This design was run with a modified .lib file in place of the original IHP SG13G2 PDK's. Gate delays, capacitances and power were changed (see the excerpt below), so these are not the results of the original IHP SG13G2. The PDK's .lef, .gds and wire RC files are unchanged.

File: config.mk
export PLATFORM = ihp-sg13g2
export DESIGN_NAME = cdb_arbiter
export DESIGN_NICKNAME = d
export VERILOG_FILES = /design/src/rtl/cdb_arbiter.sv
export SDC_FILE = /design/constraint.sdc
export NUM_CORES = 1
export LEC_CHECK = 0
export ABC_AREA = 1
export BUFFER_PORTS_ARGS = -buffer_cell sg13g2_buf_2
export CAP_MARGIN = 20
export CORE_UTILIZATION = 25
export CTS_CLUSTER_DIAMETER = 40
export CTS_CLUSTER_SIZE = 5
export DETAILED_ROUTE_END_ITERATION = 16
export LIB_FILES = /design/modified/sg13g2_stdcell_typ_1p20V_25C.lib
export SETUP_SLACK_MARGIN = 0.4
export SLEW_MARGIN = 20
export SYNTH_ARGS = -nofsm -noshare
export SYNTH_HDL_FRONTEND = slang
export SYNTH_SLANG_ARGS = --single-unit
File: constraint.sdc
create_clock -name clk -period 2.4 [get_ports clk]
set_input_delay 0.36 -clock clk [delete_from_list [all_inputs] [get_ports clk]]
set_output_delay 0.36 -clock clk [all_outputs]
set_load 0.03 [all_outputs]
File: src/rtl/cdb_arbiter.sv
// cdb_arbiter: round-robin arbiter sharing one common-data-bus completion
// port among NUM_REQ functional units. The winning payload is registered and
// broadcast one cycle after the grant; a flush suppresses grants that cycle.
// Optional build macro CDB_PERF_EN adds per-unit grant counters and a
// conflict-cycle counter; arbitration is identical with or without it.
module cdb_arbiter #(
  parameter int NUM_REQ   = 5,
  parameter int ROB_IDX_W = 4,
  parameter int DATA_W    = 32
) (
  input  logic                         clk,
  input  logic                         rst,
  input  logic                         flush,
  input  logic [NUM_REQ-1:0]           req_valid,
  input  logic [NUM_REQ*ROB_IDX_W-1:0] req_rob_idx,
  input  logic [NUM_REQ*DATA_W-1:0]    req_data,
  output logic [NUM_REQ-1:0]           req_ready,
  output logic                         cdb_valid,
  output logic [ROB_IDX_W-1:0]         cdb_rob_idx,
  output logic [DATA_W-1:0]            cdb_data,
  output logic [NUM_REQ-1:0]           cdb_src
`ifdef CDB_PERF_EN
  ,
  output logic [NUM_REQ*32-1:0]        perf_grant_cnt,
  output logic [31:0]                  perf_conflict_cnt
`endif
);

  localparam int PTR_W = $clog2(NUM_REQ);

  // Highest-priority requester for the current cycle.
  logic [PTR_W-1:0]   ptr;
  logic [NUM_REQ-1:0] grant;
  logic [PTR_W-1:0]   grant_idx;
  logic               found;
  logic [PTR_W:0]     scan_sum;
  logic [PTR_W-1:0]   scan_idx;
  logic [PTR_W-1:0]   next_ptr;

  // Round-robin scan starting at ptr with explicit compare-and-wrap.
  always_comb begin
    // NOTE: every variable gets a default first so no path leaves it unassigned and infers a latch.
    grant     = '0;
    grant_idx = '0;
    found     = 1'b0;
    scan_sum  = '0;
    scan_idx  = '0;
    for (int k = 0; k < NUM_REQ; k++) begin
      scan_sum = {1'b0, ptr} + (PTR_W+1)'(k);
      if (scan_sum >= (PTR_W+1)'(NUM_REQ)) begin
        scan_sum = scan_sum - (PTR_W+1)'(NUM_REQ);
      end
      scan_idx = scan_sum[PTR_W-1:0];
      if (!found && req_valid[scan_idx]) begin
        found           = 1'b1;
        grant[scan_idx] = 1'b1;
        grant_idx       = scan_idx;
      end
    end
    // Flush and reset both suppress every grant.
    if (flush || !rst) begin
      grant = '0;
    end
  end

  assign req_ready = grant;

  // Pointer moves one past the winner, wrapping the last unit back to 0.
  always_comb begin
    if (grant_idx == PTR_W'(NUM_REQ - 1)) begin
      next_ptr = '0;
    end else begin
      next_ptr = grant_idx + PTR_W'(1);
    end
  end

  // Broadcast register and priority pointer update.
  always_ff @(posedge clk or negedge rst) begin
    // NOTE: sequential state uses non-blocking assignments so all registers sample pre-edge values.
    if (!rst) begin
      ptr         <= '0;
      cdb_valid   <= 1'b0;
      cdb_rob_idx <= '0;
      cdb_data    <= '0;
      cdb_src     <= '0;
    end else if (|grant) begin
      ptr         <= next_ptr;
      cdb_valid   <= 1'b1;
      cdb_rob_idx <= req_rob_idx[grant_idx*ROB_IDX_W +: ROB_IDX_W];
      cdb_data    <= req_data[grant_idx*DATA_W +: DATA_W];
      cdb_src     <= grant;
    end else begin
      cdb_valid   <= 1'b0;
      cdb_src     <= '0;
    end
  end

`ifdef CDB_PERF_EN
  // Saturating per-unit grant counters and multi-requester conflict counter.
  always_ff @(posedge clk or negedge rst) begin
    if (!rst) begin
      perf_grant_cnt    <= '0;
      perf_conflict_cnt <= '0;
    end else begin
      for (int i = 0; i < NUM_REQ; i++) begin
        if (grant[i] && (perf_grant_cnt[i*32 +: 32] != 32'hFFFF_FFFF)) begin
          perf_grant_cnt[i*32 +: 32] <= perf_grant_cnt[i*32 +: 32] + 32'd1;
        end
      end
      if (!flush && ($countones(req_valid) > 1) && (perf_conflict_cnt != 32'hFFFF_FFFF)) begin
        perf_conflict_cnt <= perf_conflict_cnt + 32'd1;
      end
    end
  end
`else
  // Counters are not built; the datapath above is unchanged.
`endif

endmodule

File: ihp-sg13g2_excerpts/config.mk
# Some lines of ihp-sg13g2/config.mk
# A value set with ?= is a default, which the design's own settings replace.
export DONT_USE_CELLS += \
sg13g2_lgcp_1 \
sg13g2_sighold \
sg13g2_slgcp_1 \
sg13g2_dfrbp_2
export IO_PLACER_V ?= Metal2
export IO_PLACER_H ?= Metal3
export CORE_MARGIN ?= 17.5
export PLACE_DENSITY ?= 0.65
export MIN_ROUTING_LAYER    ?= Metal2
export MAX_ROUTING_LAYER    ?= Metal5
File: ihp-sg13g2_excerpts/tech.lef
# Some lines of ihp-sg13g2/lef/sg13g2_tech.lef
LAYER Metal1
  TYPE ROUTING ;
  DIRECTION HORIZONTAL ;
  PITCH 0.42 ;
  WIDTH 0.16 ;
END Metal1
LAYER Metal2
  TYPE ROUTING ;
  DIRECTION VERTICAL ;
  PITCH 0.48 ;
  WIDTH 0.20 ;
END Metal2
LAYER Metal3
  TYPE ROUTING ;
  DIRECTION HORIZONTAL ;
  PITCH 0.42 ;
  WIDTH 0.20 ;
END Metal3
LAYER Metal4
  TYPE ROUTING ;
  DIRECTION VERTICAL ;
  PITCH 0.48 ;
  WIDTH 0.20 ;
END Metal4
LAYER Metal5
  TYPE ROUTING ;
  DIRECTION HORIZONTAL ;
  PITCH 0.42 ;
  WIDTH 0.20 ;
END Metal5
# Some lines of ihp-sg13g2/lef/sg13g2_stdcell.lef
SITE CoreSite
  CLASS CORE ;
  SIZE 0.48 BY 3.78 ;
END CoreSite
File: ihp-sg13g2_excerpts/setRC.tcl
# Some lines of ihp-sg13g2/setRC.tcl
# kohm/um and pF/um, for estimates until the routed wires are extracted.
set_layer_rc -layer Metal2 -resistance 2.53519E-03 -capacitance 1.69121E-04
set_layer_rc -layer Metal3 -resistance 1.54329E-03 -capacitance 1.82832E-04
set_layer_rc -layer Metal4 -resistance 6.31424E-04 -capacitance 1.66454E-04
set_layer_rc -layer Metal5 -resistance 6.84051E-04 -capacitance 8.57431E-05
set_wire_rc -signal -resistance 2.07259E-03 -capacitance 1.73072E-04
set_wire_rc -clock -resistance 2.48603E-03 -capacitance 1.44812E-04
File: ihp-sg13g2_excerpts/modified/cells.lib
/* modified .lib: these are not the original PDK's values */
/* Excerpt of the modified library that the flow read. Cells: for some kinds of gate, the type with
   the most total area after synthesis of run 1. It also covers part of the worst setup path after
   layout of run 1. Delay tables are given for some arcs of that path, cut to the rows and columns
   near its slews and loads. Further tables are examples, with their first few index points only.
   Other cells, attributes and tables are omitted. */
/* /design/modified/sg13g2_stdcell_typ_1p20V_25C.lib (modified) */
library (sg13g2_stdcell_typ_1p20V_25C) {
  delay_model : table_lookup;
  capacitive_load_unit (1,pf);
  leakage_power_unit : "1pW";
  time_unit : "1ns";
  voltage_unit : "1V";
  input_threshold_pct_fall : 50;
  input_threshold_pct_rise : 50;
  nom_voltage : 1.2;
  output_threshold_pct_fall : 50;
  output_threshold_pct_rise : 50;
  slew_lower_threshold_pct_fall : 20;
  slew_lower_threshold_pct_rise : 20;
  slew_upper_threshold_pct_fall : 80;
  slew_upper_threshold_pct_rise : 80;
  power_lut_template (POWER_7x7ds1) {
    variable_1 : input_transition_time;
    variable_2 : total_output_net_capacitance;
  }
  lu_table_template (TIMING_DELAY_7x7ds1) {
    variable_1 : input_net_transition;
    variable_2 : total_output_net_capacitance;
  }
  power_lut_template (passive_POWER_7x1ds1) {
    variable_1 : input_transition_time;
  }
  cell (sg13g2_a21oi_1) {
    area : 9.072;
    cell_leakage_power : 115.622;
    pin (Y) {
      direction : "output";
      function : "!((A1*A2)+B1)";
      max_capacitance : 0.3;
      timing () {
        related_pin : "A1";
        timing_sense : negative_unate;
        timing_type : combinational;
        cell_rise (TIMING_DELAY_7x7ds1) {
          index_1 ("0.0186, 0.0966");
          index_2 ("0.001, 0.0234");
          values ( \
            "0.0469102, 0.178703", \
            "0.0726478, 0.211162" \
          );
        }
      }
    }
    pin (A1) {
      direction : "input";
      capacitance : 0.00229058;
    }
    pin (A2) {
      direction : "input";
      capacitance : 0.00231761;
    }
    pin (B1) {
      direction : "input";
      capacitance : 0.0021875;
    }
  }
  cell (sg13g2_buf_16) {
    area : 45.36;
    cell_leakage_power : 2867.76;
    pin (X) {
      direction : "output";
      function : "A";
      max_capacitance : 4.8;
    }
    pin (A) {
      direction : "input";
      capacitance : 0.0177319;
    }
  }
  cell (sg13g2_buf_2) {
    area : 9.072;
    pin (X) {
      direction : "output";
      function : "A";
      max_capacitance : 0.6;
      timing () {
        related_pin : "A";
        timing_sense : positive_unate;
        timing_type : combinational;
        cell_rise (TIMING_DELAY_7x7ds1) {
          index_1 ("0.0186, 0.0966, 0.174, 0.3294, 0.6408");
          index_2 ("0.001, 0.0468, 0.078");
          values ( \
            "0.044294, 0.0996996, 0.134274", \
            "0.0738716, 0.130131, 0.164668", \
            "0.0930091, 0.150439, 0.185028", \
            "0.120706, 0.181476, 0.215503", \
            "0.15874, 0.227322, 0.260991" \
          );
        }
      }
    }
    pin (A) {
      direction : "input";
      capacitance : 0.00272403;
    }
  }
  cell (sg13g2_dfrbpq_1) {
    area : 48.9888;
    cell_leakage_power : 714.722;
    pin (Q) {
      direction : "output";
      function : "IQ";
      max_capacitance : 0.3;
      timing () {
        related_pin : "CLK";
        timing_sense : non_unate;
        timing_type : rising_edge;
        cell_rise (TIMING_DELAY_7x7ds1) {
          index_1 ("0.0186, 0.0966");
          index_2 ("0.001, 0.0234, 0.039");
          values ( \
            "0.146933, 0.208263, 0.24898", \
            "0.18225, 0.24412, 0.284946" \
          );
        }
      }
    }
    pin (CLK) {
      direction : "input";
      capacitance : 0.00218805;
      internal_power () {
        rise_power (passive_POWER_7x1ds1) {
          index_1 ("0.0186, 0.0966");
          values ( \
            "0.00905838, 0.00874161" \
          );
        }
      }
    }
    pin (D) {
      direction : "input";
      capacitance : 0.0011215;
    }
    pin (RESET_B) {
      direction : "input";
      capacitance : 0.00401846;
    }
    ff (IQ,IQN) {
      clear : "RESET_B'";
      clocked_on : "CLK";
      next_state : "D";
    }
  }
  cell (sg13g2_inv_1) {
    area : 5.4432;
    cell_leakage_power : 127.266;
    pin (Y) {
      direction : "output";
      function : "!(A)";
      max_capacitance : 0.3;
    }
    pin (A) {
      direction : "input";
      capacitance : 0.0026954;
    }
  }
  cell (sg13g2_inv_4) {
    area : 10.8864;
    pin (Y) {
      direction : "output";
      function : "!(A)";
      max_capacitance : 1.2;
      timing () {
        related_pin : "A";
        timing_sense : negative_unate;
        timing_type : combinational;
        cell_fall (TIMING_DELAY_7x7ds1) {
          index_1 ("0.0186, 0.0966, 0.174");
          index_2 ("0.001, 0.0936, 0.156");
          values ( \
            "0.0100841, 0.0447109, 0.0663047", \
            "0.0198278, 0.0729597, 0.0964509", \
            "0.024759, 0.0940087, 0.121748" \
          );
        }
      }
    }
    pin (A) {
      direction : "input";
      capacitance : 0.0105478;
    }
  }
  cell (sg13g2_nand2_1) {
    area : 7.2576;
    cell_leakage_power : 171.428;
    pin (Y) {
      direction : "output";
      function : "!(A*B)";
      max_capacitance : 0.3;
      internal_power () {
        related_pin : "B";
        rise_power (POWER_7x7ds1) {
          index_1 ("0.0186, 0.0966");
          index_2 ("0.001, 0.0234, 0.039");
          values ( \
            "0.00201406, 0.00216639, 0.00214091", \
            "0.00185655, 0.00202584, 0.0020312" \
          );
        }
      }
    }
    pin (A) {
      direction : "input";
      capacitance : 0.00239532;
    }
    pin (B) {
      direction : "input";
      capacitance : 0.00247184;
    }
  }
  cell (sg13g2_nand3_1) {
    area : 9.072;
    pin (Y) {
      direction : "output";
      function : "!(A*B*C)";
      max_capacitance : 0.3;
      timing () {
        related_pin : "C";
        timing_sense : negative_unate;
        timing_type : combinational;
        cell_rise (TIMING_DELAY_7x7ds1) {
          index_1 ("0.0186, 0.0966, 0.174");
          index_2 ("0.001, 0.0234");
          values ( \
            "0.0204013, 0.0623312", \
            "0.0401398, 0.0907348", \
            "0.0515318, 0.113879" \
          );
        }
      }
    }
    pin (A) {
      direction : "input";
      capacitance : 0.00239021;
    }
    pin (B) {
      direction : "input";
      capacitance : 0.00249788;
    }
    pin (C) {
      direction : "input";
      capacitance : 0.00247271;
    }
  }
  cell (sg13g2_nor2_1) {
    area : 7.2576;
    pin (Y) {
      direction : "output";
      function : "!(A+B)";
      max_capacitance : 0.3;
      timing () {
        related_pin : "A";
        timing_sense : negative_unate;
        timing_type : combinational;
        cell_fall (TIMING_DELAY_7x7ds1) {
          index_1 ("0.0186, 0.0966");
          index_2 ("0.001, 0.0234, 0.039");
          values ( \
            "0.0130764, 0.0398629, 0.0578536", \
            "0.0267471, 0.0640884, 0.0834205" \
          );
        }
      }
      timing () {
        related_pin : "B";
        timing_sense : negative_unate;
        timing_type : combinational;
        cell_fall (TIMING_DELAY_7x7ds1) {
          index_1 ("0.0186, 0.0966");
          index_2 ("0.001, 0.0234, 0.039");
          values ( \
            "0.0114081, 0.0383451, 0.0562697", \
            "0.0224622, 0.0622861, 0.0817393" \
          );
        }
      }
    }
    pin (A) {
      direction : "input";
      capacitance : 0.00252376;
    }
    pin (B) {
      direction : "input";
      capacitance : 0.00242282;
    }
  }
  cell (sg13g2_nor2_2) {
    area : 10.8864;
    pin (Y) {
      direction : "output";
      function : "!(A+B)";
      max_capacitance : 0.3;
      timing () {
        related_pin : "B";
        timing_sense : negative_unate;
        timing_type : combinational;
        cell_rise (TIMING_DELAY_7x7ds1) {
          index_1 ("0.0186, 0.0966, 0.174");
          index_2 ("0.001, 0.0234, 0.039");
          values ( \
            "0.0161517, 0.0516449, 0.075387", \
            "0.0268241, 0.0692858, 0.093561", \
            "0.0323159, 0.0840388, 0.110461" \
          );
        }
      }
    }
    pin (A) {
      direction : "input";
      capacitance : 0.00481676;
    }
    pin (B) {
      direction : "input";
      capacitance : 0.00465159;
    }
  }
  cell (sg13g2_nor3_2) {
    area : 16.3296;
    cell_leakage_power : 369.563;
    pin (Y) {
      direction : "output";
      function : "!(A+B+C)";
      max_capacitance : 0.6;
      internal_power () {
        related_pin : "C";
        rise_power (POWER_7x7ds1) {
          index_1 ("0.0186, 0.0966, 0.174");
          index_2 ("0.001, 0.0468");
          values ( \
            "0.00559307, 0.00634213", \
            "0.00542211, 0.00590827", \
            "0.00568197, 0.00573025" \
          );
        }
      }
    }
    pin (A) {
      direction : "input";
      capacitance : 0.00478054;
    }
    pin (B) {
      direction : "input";
      capacitance : 0.00477399;
    }
    pin (C) {
      direction : "input";
      capacitance : 0.00462464;
    }
  }
  cell (sg13g2_o21ai_1) {
    area : 9.072;
    cell_leakage_power : 183.628;
    pin (Y) {
      direction : "output";
      function : "!((A1+A2)*B1)";
      max_capacitance : 0.3;
      timing () {
        related_pin : "A1";
        timing_sense : negative_unate;
        timing_type : combinational;
        cell_rise (TIMING_DELAY_7x7ds1) {
          index_1 ("0.0186, 0.0966");
          index_2 ("0.001, 0.0234");
          values ( \
            "0.0601573, 0.201264", \
            "0.0858135, 0.230429" \
          );
        }
      }
    }
    pin (A1) {
      direction : "input";
      capacitance : 0.00266352;
    }
    pin (A2) {
      direction : "input";
      capacitance : 0.00263907;
    }
    pin (B1) {
      direction : "input";
      capacitance : 0.00253561;
    }
  }
}
(results with the modified .lib)
Use of the excerpt's cells after synthesis of run 1

Instances and area:

| cell type                     | count | area of all instances (um^2) |
|---|---|---|
| dfrbpq_1                      | 45    | 2,204.5 |
| nor3_2                        | 114   | 1,861.6 |
| nand2_1                       | 101   | 733.0 |
| nor2_1                        | 90    | 653.2 |
| inv_1                         | 95    | 517.1 |
| buf_16                        | 11    | 499.0 |
| nor2_2                        | 15    | 163.3 |
| buf_2                         | 12    | 108.9 |
| nand3_1                       | 7     | 63.5 |
| inv_4                         | 3     | 32.7 |
| a21oi_1                       | 1     | 9.1 |
| o21ai_1                       | 1     | 9.1 |
| types not in the excerpt (12) | 305   | 3,362.1 |
| total                         | 800   | 10,216.9 |

Slew, load and delay along the final worst setup path of run 1

Extracted parasitics: loads include the wires, and delays are computed at the effective capacitance, not at the whole load.

Path type: register to register
Launch clock arrival: 0.1395 ns

Arc by arc:

| cell type | pins   | transitions | input wire delay (ns) | input slew (ns) | load capacitance (pF) | arc delay (ns) | output arrival (ns) |
|---|---|---|---|---|---|---|---|
| dfrbpq_1  | CLK->Q | rise->rise  | 0.0000                | 0.0214          | 0.0209                | 0.2027         | 0.3422 |
| buf_1     | A->X   | rise->rise  | 0.0002                | 0.0867          | 0.0387                | 0.1481         | 0.4906 |
| inv_8     | A->Y   | rise->fall  | 0.0003                | 0.1287          | 0.0172                | 0.0265         | 0.5174 |
| nor2_2    | B->Y   | fall->rise  | 0.0001                | 0.0183          | 0.0132                | 0.0354         | 0.5530 |
| nor2_2    | B->Y   | rise->fall  | 0.0001                | 0.0415          | 0.0093                | 0.0196         | 0.5727 |
| buf_1     | A->X   | fall->fall  | 0.0001                | 0.0138          | 0.0328                | 0.0997         | 0.6725 |
| nor2_2    | B->Y   | fall->rise  | 0.0002                | 0.0844          | 0.0124                | 0.0461         | 0.7188 |
| nor2_1    | B->Y   | rise->fall  | 0.0001                | 0.0393          | 0.0036                | 0.0179         | 0.7368 |
| nand3b_1  | A_N->Y | fall->fall  | 0.0000                | 0.0122          | 0.0108                | 0.0872         | 0.8239 |
| nand2_2   | A->Y   | fall->rise  | 0.0001                | 0.0728          | 0.0099                | 0.0321         | 0.8562 |
| buf_1     | A->X   | rise->rise  | 0.0001                | 0.0254          | 0.0410                | 0.1319         | 0.9882 |
| inv_4     | A->Y   | rise->fall  | 0.0005                | 0.1358          | 0.0138                | 0.0307         | 1.0194 |
| nand3_1   | C->Y   | fall->rise  | 0.0001                | 0.0212          | 0.0110                | 0.0399         | 1.0593 |
| buf_1     | A->X   | rise->rise  | 0.0002                | 0.0404          | 0.0258                | 0.1038         | 1.1633 |
| nor3_1    | C->Y   | rise->fall  | 0.0001                | 0.0877          | 0.0052                | 0.0300         | 1.1934 |
| nor3_2    | A->Y   | fall->rise  | 0.0000                | 0.0286          | 0.0210                | 0.0843         | 1.2777 |
| buf_1     | A->X   | rise->rise  | 0.0003                | 0.0851          | 0.0532                | 0.1788         | 1.4568 |
| buf_2     | A->X   | rise->rise  | 0.0005                | 0.1748          | 0.0463                | 0.1491         | 1.6064 |
| buf_2     | A->X   | rise->rise  | 0.0012                | 0.0819          | 0.0574                | 0.1354         | 1.7430 |
| nor3_2    | A->Y   | rise->fall  | 0.0016                | 0.0974          | 0.0058                | 0.0334         | 1.7780 |
| nor3_2    | B->Y   | fall->rise  | 0.0000                | 0.0205          | 0.0052                | 0.0437         | 1.8218 |
| nor2_1    | A->Y   | rise->fall  | 0.0000                | 0.0382          | 0.0050                | 0.0218         | 1.8436 |
| nor2b_2   | A->Y   | fall->rise  | 0.0000                | 0.0152          | 0.0035                | 0.0194         | 1.8630 |

Arrival time: 1.8630 ns
Data required time: 2.4339 ns
Slack: 0.5708 ns

(results with the modified .lib)
==> results.md, run 1 <==
* CP cell instances: buf_1, inv_8, nor2_2, nor2_2, buf_1, nor2_2, nor2_1, nand3b_1, nand2_2, buf_1, inv_4, nand3_1, buf_1, nor3_1, nor3_2, buf_1, buf_2, buf_2, nor3_2, nor3_2, nor2_1, nor2b_2
* Crit path from: ptr[0]$_DFFE_PN0P_
* Htree depth at 3
* HP Class: reg2reg
* Initial antenna violation count at 0
* Initial core utilization at 25.3%
* Vias in the first global route at 6176
* RSZ-0062 raised after global routing: yes
* R2R cell count at 22
* WP buf/inv at 9
* Slowest stage cell, crit path: dfrbpq_1
* Simple-gate share of the synthesized area at 61.7%
* Crit path required time at 2.43 ns
* Worst-path clk slew at 0.02 ns
* Synth-to-Final Area Change at 18.4%
* Crit path launch type: flip-flop
* Fmax at 547 MHz
* Hold Vio Cnt, Final at 0
* CP endpoint: cdb_data[9]$_DFFE_PN0P_
* Aggregate global routing overflow at 0
* FF+latch count, synth at 45
* CTS tree: built
* Setup tns final at 0 ns
* Post-Syn Area at 10200 µm²
* CTS Buf Count at 9
* Worst Hold Depth at 2
* Routed wire per std cell at 27.9 µm
* DP HPWL at 26000 µm
* Slew Viols, Final at 0
* Final ANT Viol Nets at 0
* Critical Path AT at 1.86 ns
* Nets at 1261
* Post-synthesis compound-gate area fraction at 0.178%
* Largest net degree at the start of global routing at 9
* CP max FO at 8
* Slew Limit Headroom at 91.8%
* First DRT Iteration DRCs at 273
* Most frequent cell after synthesis: nor3_2
* Post-synthesis xor/xnor area fraction at 0%
* Via density at 5.41
* Max-fanout violation count at 0
* Syn avg cell area at 12.8 µm²
* Finished Core Util at 30.0%
* # port buffers at 234
* Top post-synthesis cells by count: nor3_2, nand2_1, nor3_1
* DRC at 0
* Flop2flop setup slack at 0.57 ns
* CP delay by family, top: buffers and inverters
* Cell mode on critical path: buf_1
* Top cell type's share of synthesized area at 21.6%
* Clock Latency Late Sink at 0.14 ns
* FF-to-FF Start: ptr[0]$_DFFE_PN0P_
* Row cnt at 53
* Synthesized instance count at 800
* Worst Skew at 0.00231 ns
* Die Ht at 237 µm
* Ports at 235
* Die Area at 56200 µm²
* Hold_sp: ptr[0]$_DFFE_PN0P_
* Final GP Congestion at 0.589
* # diodes at 0
* Setup violators final at 0
* Levels on crit path at 22
* Total track usage at 6.93%
* Post-synth cell types at 24
* Synth warnings at 1
* CORE AREA at 40400 µm²
* Post-synth net total at 988
* Fillers at 2869
* Seq/Total Area, Yosys at 21.6%
* Global-route wire length before repair at 43500 µm
* Critical R2R Capture: cdb_data[9]$_DFFE_PN0P_
* Dominant cells by area after synthesis: dfrbpq_1, nor3_2, nor3_1
* Root Driver: buf_8
* Drt total wl at 30000 µm
* Crit path time final at 1.83 ns
* Well tap count at 0
* Clock Sinks at 45
* Vias at 5815
* Crit path kind: reg2reg
* Share of cells above drive strength 1 at 42.7%
* Ys flop type: dfrbpq_1
* Area leader, netlist: dfrbpq_1
* Status: completed
* Post-synthesis mux area share at 0%
* Kind of end point of the critical path: flip-flop
* Worst path max stage delay at 0.20 ns
* Worst-margin pin slew at 0.206 ns
* Maximum root-to-sink buffer count at 2
* Pre-antenna DRT Iters at 5
* Die width at 237 µm
* Final Cycle Share at 76.2%
* Largest family of logic cells by synthesized area: simple AND/OR/NAND/NOR gates
* Max-cap check violation count at 0
[how the worst min path moves through the flow]
stage	endpoint
2_1_floorplan	ptr[1]$_DFFE_PN0P_
3_3_place_gp	ptr[0]$_DFFE_PN0P_
3_5_place_dp	ptr[0]$_DFFE_PN0P_
4_1_cts	ptr[0]$_DFFE_PN0P_
5_1_grt	cdb_data[27]$_DFFE_PN0P_
6_report	ptr[0]$_DFFE_PN0P_
[worst register-to-register path: cells and delay by family, from the launching register on]
family	cells	stage delay, ns
flops	1	0.20
buf+inv	9	1.01
simple gates	13	0.52
[routing by layer]
| layer | track usage, % | wire length [µm] | vias up |
|---|---|---|---|
| Metal5 | 0 | 0 | - |
| Metal4 | 0.442 | 1170 | 0 |
| Metal2 | 16.8 | 16000 | 2559 |
| Metal1 | - | - | 3110 |
| Metal3 | 11.1 | 12900 | 146 |
[state kept, by name, summed over array words and instances, names as in the netlist]
signal       flops
cdb_data        32
cdb_src          5
cdb_rob_idx      4
ptr              3
cdb_valid        1
[timing repair]
| action | CTS | global route |
|---|---|---|
| setup endpoints to repair | 0 | 24 |
| resized for setup | 0 | 3 |
| hold buffers | 0 | 0 |
| setup buffers | 0 | 1 |
[final cells by class]
class | count | area (µm²) | share of cell area, %
repair buffers | 319 | 2750 | 22.7
multi-input cells | 596 | 6320 | 52.2
flip-flops and latches | 45 | 2200 | 18.2
inverters | 102 | 590 | 4.87
clock buffers | 12 | 234 | 1.93
[per-stage QoR]
step,instances,setup WS (ns),area (µm²),hold WS [ns]
2_1_floorplan,800,1.16,10200,0.290
3_3_place_gp,1061,0.573,11800,0.265
5_1_grt,1074,0.389,12100,0.295
3_5_place_dp,1061,0.482,11800,0.279
4_1_cts,1073,0.460,12100,0.288
6_report,1074,0.571,12100,0.287
[kinds of logic (layout without fill, tap and decap cells)]
family | count (synthesis) | in the layout
DFF | 45 | 45
and+or+nand+nor | 594 | 594
AOI/OAI and AO/OA | 2 | 2
buffers and inverters | 159 | 433
[layout by cell type (no fill, tap or decap)]
cell type / count
nand2_1: 101
a21oi_1: 1
buf_8: 9
inv_1: 95
nand3_1: 7
inv_8: 1
inv_4: 3
nor3_2: 114
nand2b_1: 4
buf_1: 82
nand3b_1: 38
nor2b_2: 71
nor2b_1: 49
o21ai_1: 1
nor4_1: 1
nor2_2: 15
dfrbpq_1: 45
nand2_2: 3
nor3_1: 101
inv_2: 3
nor2_1: 90
buf_2: 240
Power of run 1 is left out: the tool's default activity adds up to more than one toggle a clock period on the data nets, which glitch-free logic cannot reach.
==> run 2, diff against run 1 <==
==> constraint.sdc (replaced) <==
create_clock -name clk -period 1.8 [get_ports clk]
set_input_delay 0.27 -clock clk [delete_from_list [all_inputs] [get_ports clk]]
set_output_delay 0.27 -clock clk [all_outputs]
set_load 0.03 [all_outputs]
(results with the modified .lib)
==> results.md, run 2 (synthesized netlist as in run 1, its figures left out) <==
* Commonest cells after routing, fill and taps aside: buf_2, nor3_2, inv_1, nor3_1, nand2_1
* Metal2 WL at 17400 µm (+9.1%)
* Die width at 237 µm (unchanged)
* Share of cells above drive strength 1 at 49.6% (+6.9 points)
* Worst Skew at 0.00305 ns (+0.000734 ns)
* Initial antenna violation count at 0 (unchanged)
* Status: completed
* Kind of end point of the critical path: output port
* Vias at 6120 (+5.2%)
* RSZ-0062 raised after global routing: yes
* Routed wire per std cell at 27.8 µm (-0.34%)
* Placed inst area at 12100 µm² (+2.1%)
* # port buffers at 234 (unchanged)
* DP HPWL at 26300 µm (+0.94%)
* Drt total wl at 31400 µm (+4.7%)
* Slew Viols, Final at 0 (unchanged)
* CP max FO at 5 (-3)
* Worst Hold Depth at 2 (unchanged)
* Hold Vio Cnt, Final at 0 (unchanged)
* Nets at 1315 (+4.3%)
* Setup tns final at 0 ns (unchanged)
* Setup violators final at 0 (unchanged)
* Crit path time final at 1.36 ns
* Pre-antenna DRT Iters at 5 (unchanged)
* Crit path from: ptr[0]$_DFFE_PN0P_
* Largest register FFs at 32 (unchanged)
* Crit path kind: reg2out
* Biggest register: cdb_data
* Vias in the first global route at 6347 (+2.8%)
* Final ANT Viol Nets at 0 (unchanged)
* Htree depth at 3 (unchanged)
* Worst-margin pin slew at 0.167 ns (-0.0387 ns)
* Final GP Congestion at 0.591 (+0.36%)
* FF-to-FF Start: ptr[0]$_DFFE_PN0P_
* Top Registers: cdb_data x32, cdb_src x5, cdb_rob_idx x4
* Die Area at 56200 µm² (unchanged)
* Max-cap check violation count at 0 (unchanged)
* Fillers at 2792 (-2.7%)
* Maximum root-to-sink buffer count at 2 (unchanged)
* Die Ht at 237 µm (unchanged)
* Commonest non-fill, non-tap cell in the layout: buf_2
* Root Driver: buf_8
* Metal4 wire length at 896 µm (-23%)
* Worst-path clk slew at 0.02 ns (about the same)
* Clock Latency Late Sink at 0.14 ns (about the same)
* Wire length on Metal3 at 13100 µm (+1.7%)
* R2R cell count at 23 (+4.5%)
* Synth-to-Final Area Change at 30.5%
* Critical Path AT at 1.09 ns (-0.77 ns)
* Crit path launch type: flip-flop
* Largest net degree at the start of global routing at 9 (unchanged)
* Aggregate global routing overflow at 0 (unchanged)
* Crit path required time at 1.53 ns (-0.90 ns)
* CORE AREA at 40400 µm² (unchanged)
* DRC at 0 (unchanged)
* Row cnt at 53 (unchanged)
* CTS Buf Count at 9 (unchanged)
* CP cell instances: inv_8, nor2_2, nor2_2, buf_1, nor2_2, nor2_1, nand2b_1, nand2_2, nand2_2, inv_2, nand3_1, buf_4, buf_8, nor3_2, nor3_2, nor2_2, buf_8
* Hold_sp: ptr[1]$_DFFE_PN0P_
* # diodes at 0 (unchanged)
* Worst path max stage delay at 0.21 ns (about the same)
* Post-route cell area at 13300 µm² (+10%)
* Cell mode on critical path: nor2_2
* Post-CTS Hold Buffers at 0 (unchanged)
* Clock Sinks at 45 (unchanged)
* Slew Limit Headroom at 93.3% (+1.5 points)
* Total track usage at 7.13% (+0.20 points)
* Final Cycle Share at 75.7%
* Slowest stage cell, crit path: dfrbpq_2
* First DRT Iteration DRCs at 502 (+84%)
* Finished Core Util at 33.0% (+3.1 points)
* Ports at 235 (unchanged)
* CTS tree: built
* HP Class: reg2reg
* Top sig layer: Metal5
* Via density at 5.43 (+0.21%)
* Initial core utilization at 25.3% (unchanged)
* Well tap count at 0 (unchanged)
* Global-route wire length before repair at 44900 µm (+3.3%)
* Fmax at 734 MHz
* Max-fanout violation count at 0 (unchanged)
==> run 2: changes by cell type in the layout (fill, tap and decap cells not counted), moves of 8 or more <==
cell / delta
nor2_1: -15
buf_2: +15
nor2_2: +15
buf_8: +32
nand2_1: -14
nand2_2: +14
buf_4: +9
nor3_1: -8
nor3_2: +8
==> run 2: final cells by class <==
class | count | area (µm²) | share of cell area, %
Multi-Input combinational cell | 596 | 6500 | 48.7
Clock buffer | 12 | 234 | 1.76
Inverter | 102 | 593 | 4.45
Sequential cell | 45 | 2210 | 16.6
Timing Repair Buffer | 373 | 3800 | 28.5
==> run 2: path summary, 6_finish.rpt <==
kind                                               to  slack [ns]
max                                      req_ready[1]        0.44
min                                ptr[1]$_DFFE_PN0P_        0.28
max reg2reg                cdb_rob_idx[2]$_DFFE_PN0P_        0.44
min reg2reg                        ptr[1]$_DFFE_PN0P_        0.28
max in group asynchronous        cdb_src[1]$_DFF_PN0_        0.91
min in group asynchronous    cdb_data[13]$_DFFE_PN0P_        0.35
==> run 2: stage by stage <==
stage	std cells	setup slack (ns)	hold slack, ns
after floorplan	800	0.575	0.290
after global placement	1078	0.205	0.277
after detailed placement	1079	0.202	0.278
after CTS	1105	0.376	0.273
after global routing	1128	0.347	0.266
final	1128	0.437	0.282
==> run 2: worst max-delay path: cells and delay by family, from the launching register on <==
family / cells / cell delay [ns]
AND/OR/NAND/NOR: 11 / 0.41
flip-flops: 1 / 0.21
buffers and inverters: 6 / 0.31
==> run 2: metal layers <==
layer / vias up / track usage [%]
Metal2: 2750 / 17.8
Metal3: 146 / 11.2
Metal5: - / 0
Metal4: 4 / 0.155
Metal1: 3220 / -
==> run 2: repair_timing <==
| item | in CTS | in global routing |
|---|---|---|
| setup buffers | 14 | 23 |
| hold endpoints to repair | 0 | 0 |
| pin swaps | 6 | 19 |
| setup endpoints to repair | 42 | 42 |
| resized for setup | 28 | 99 |
Power of run 2 is left out for the same reason.
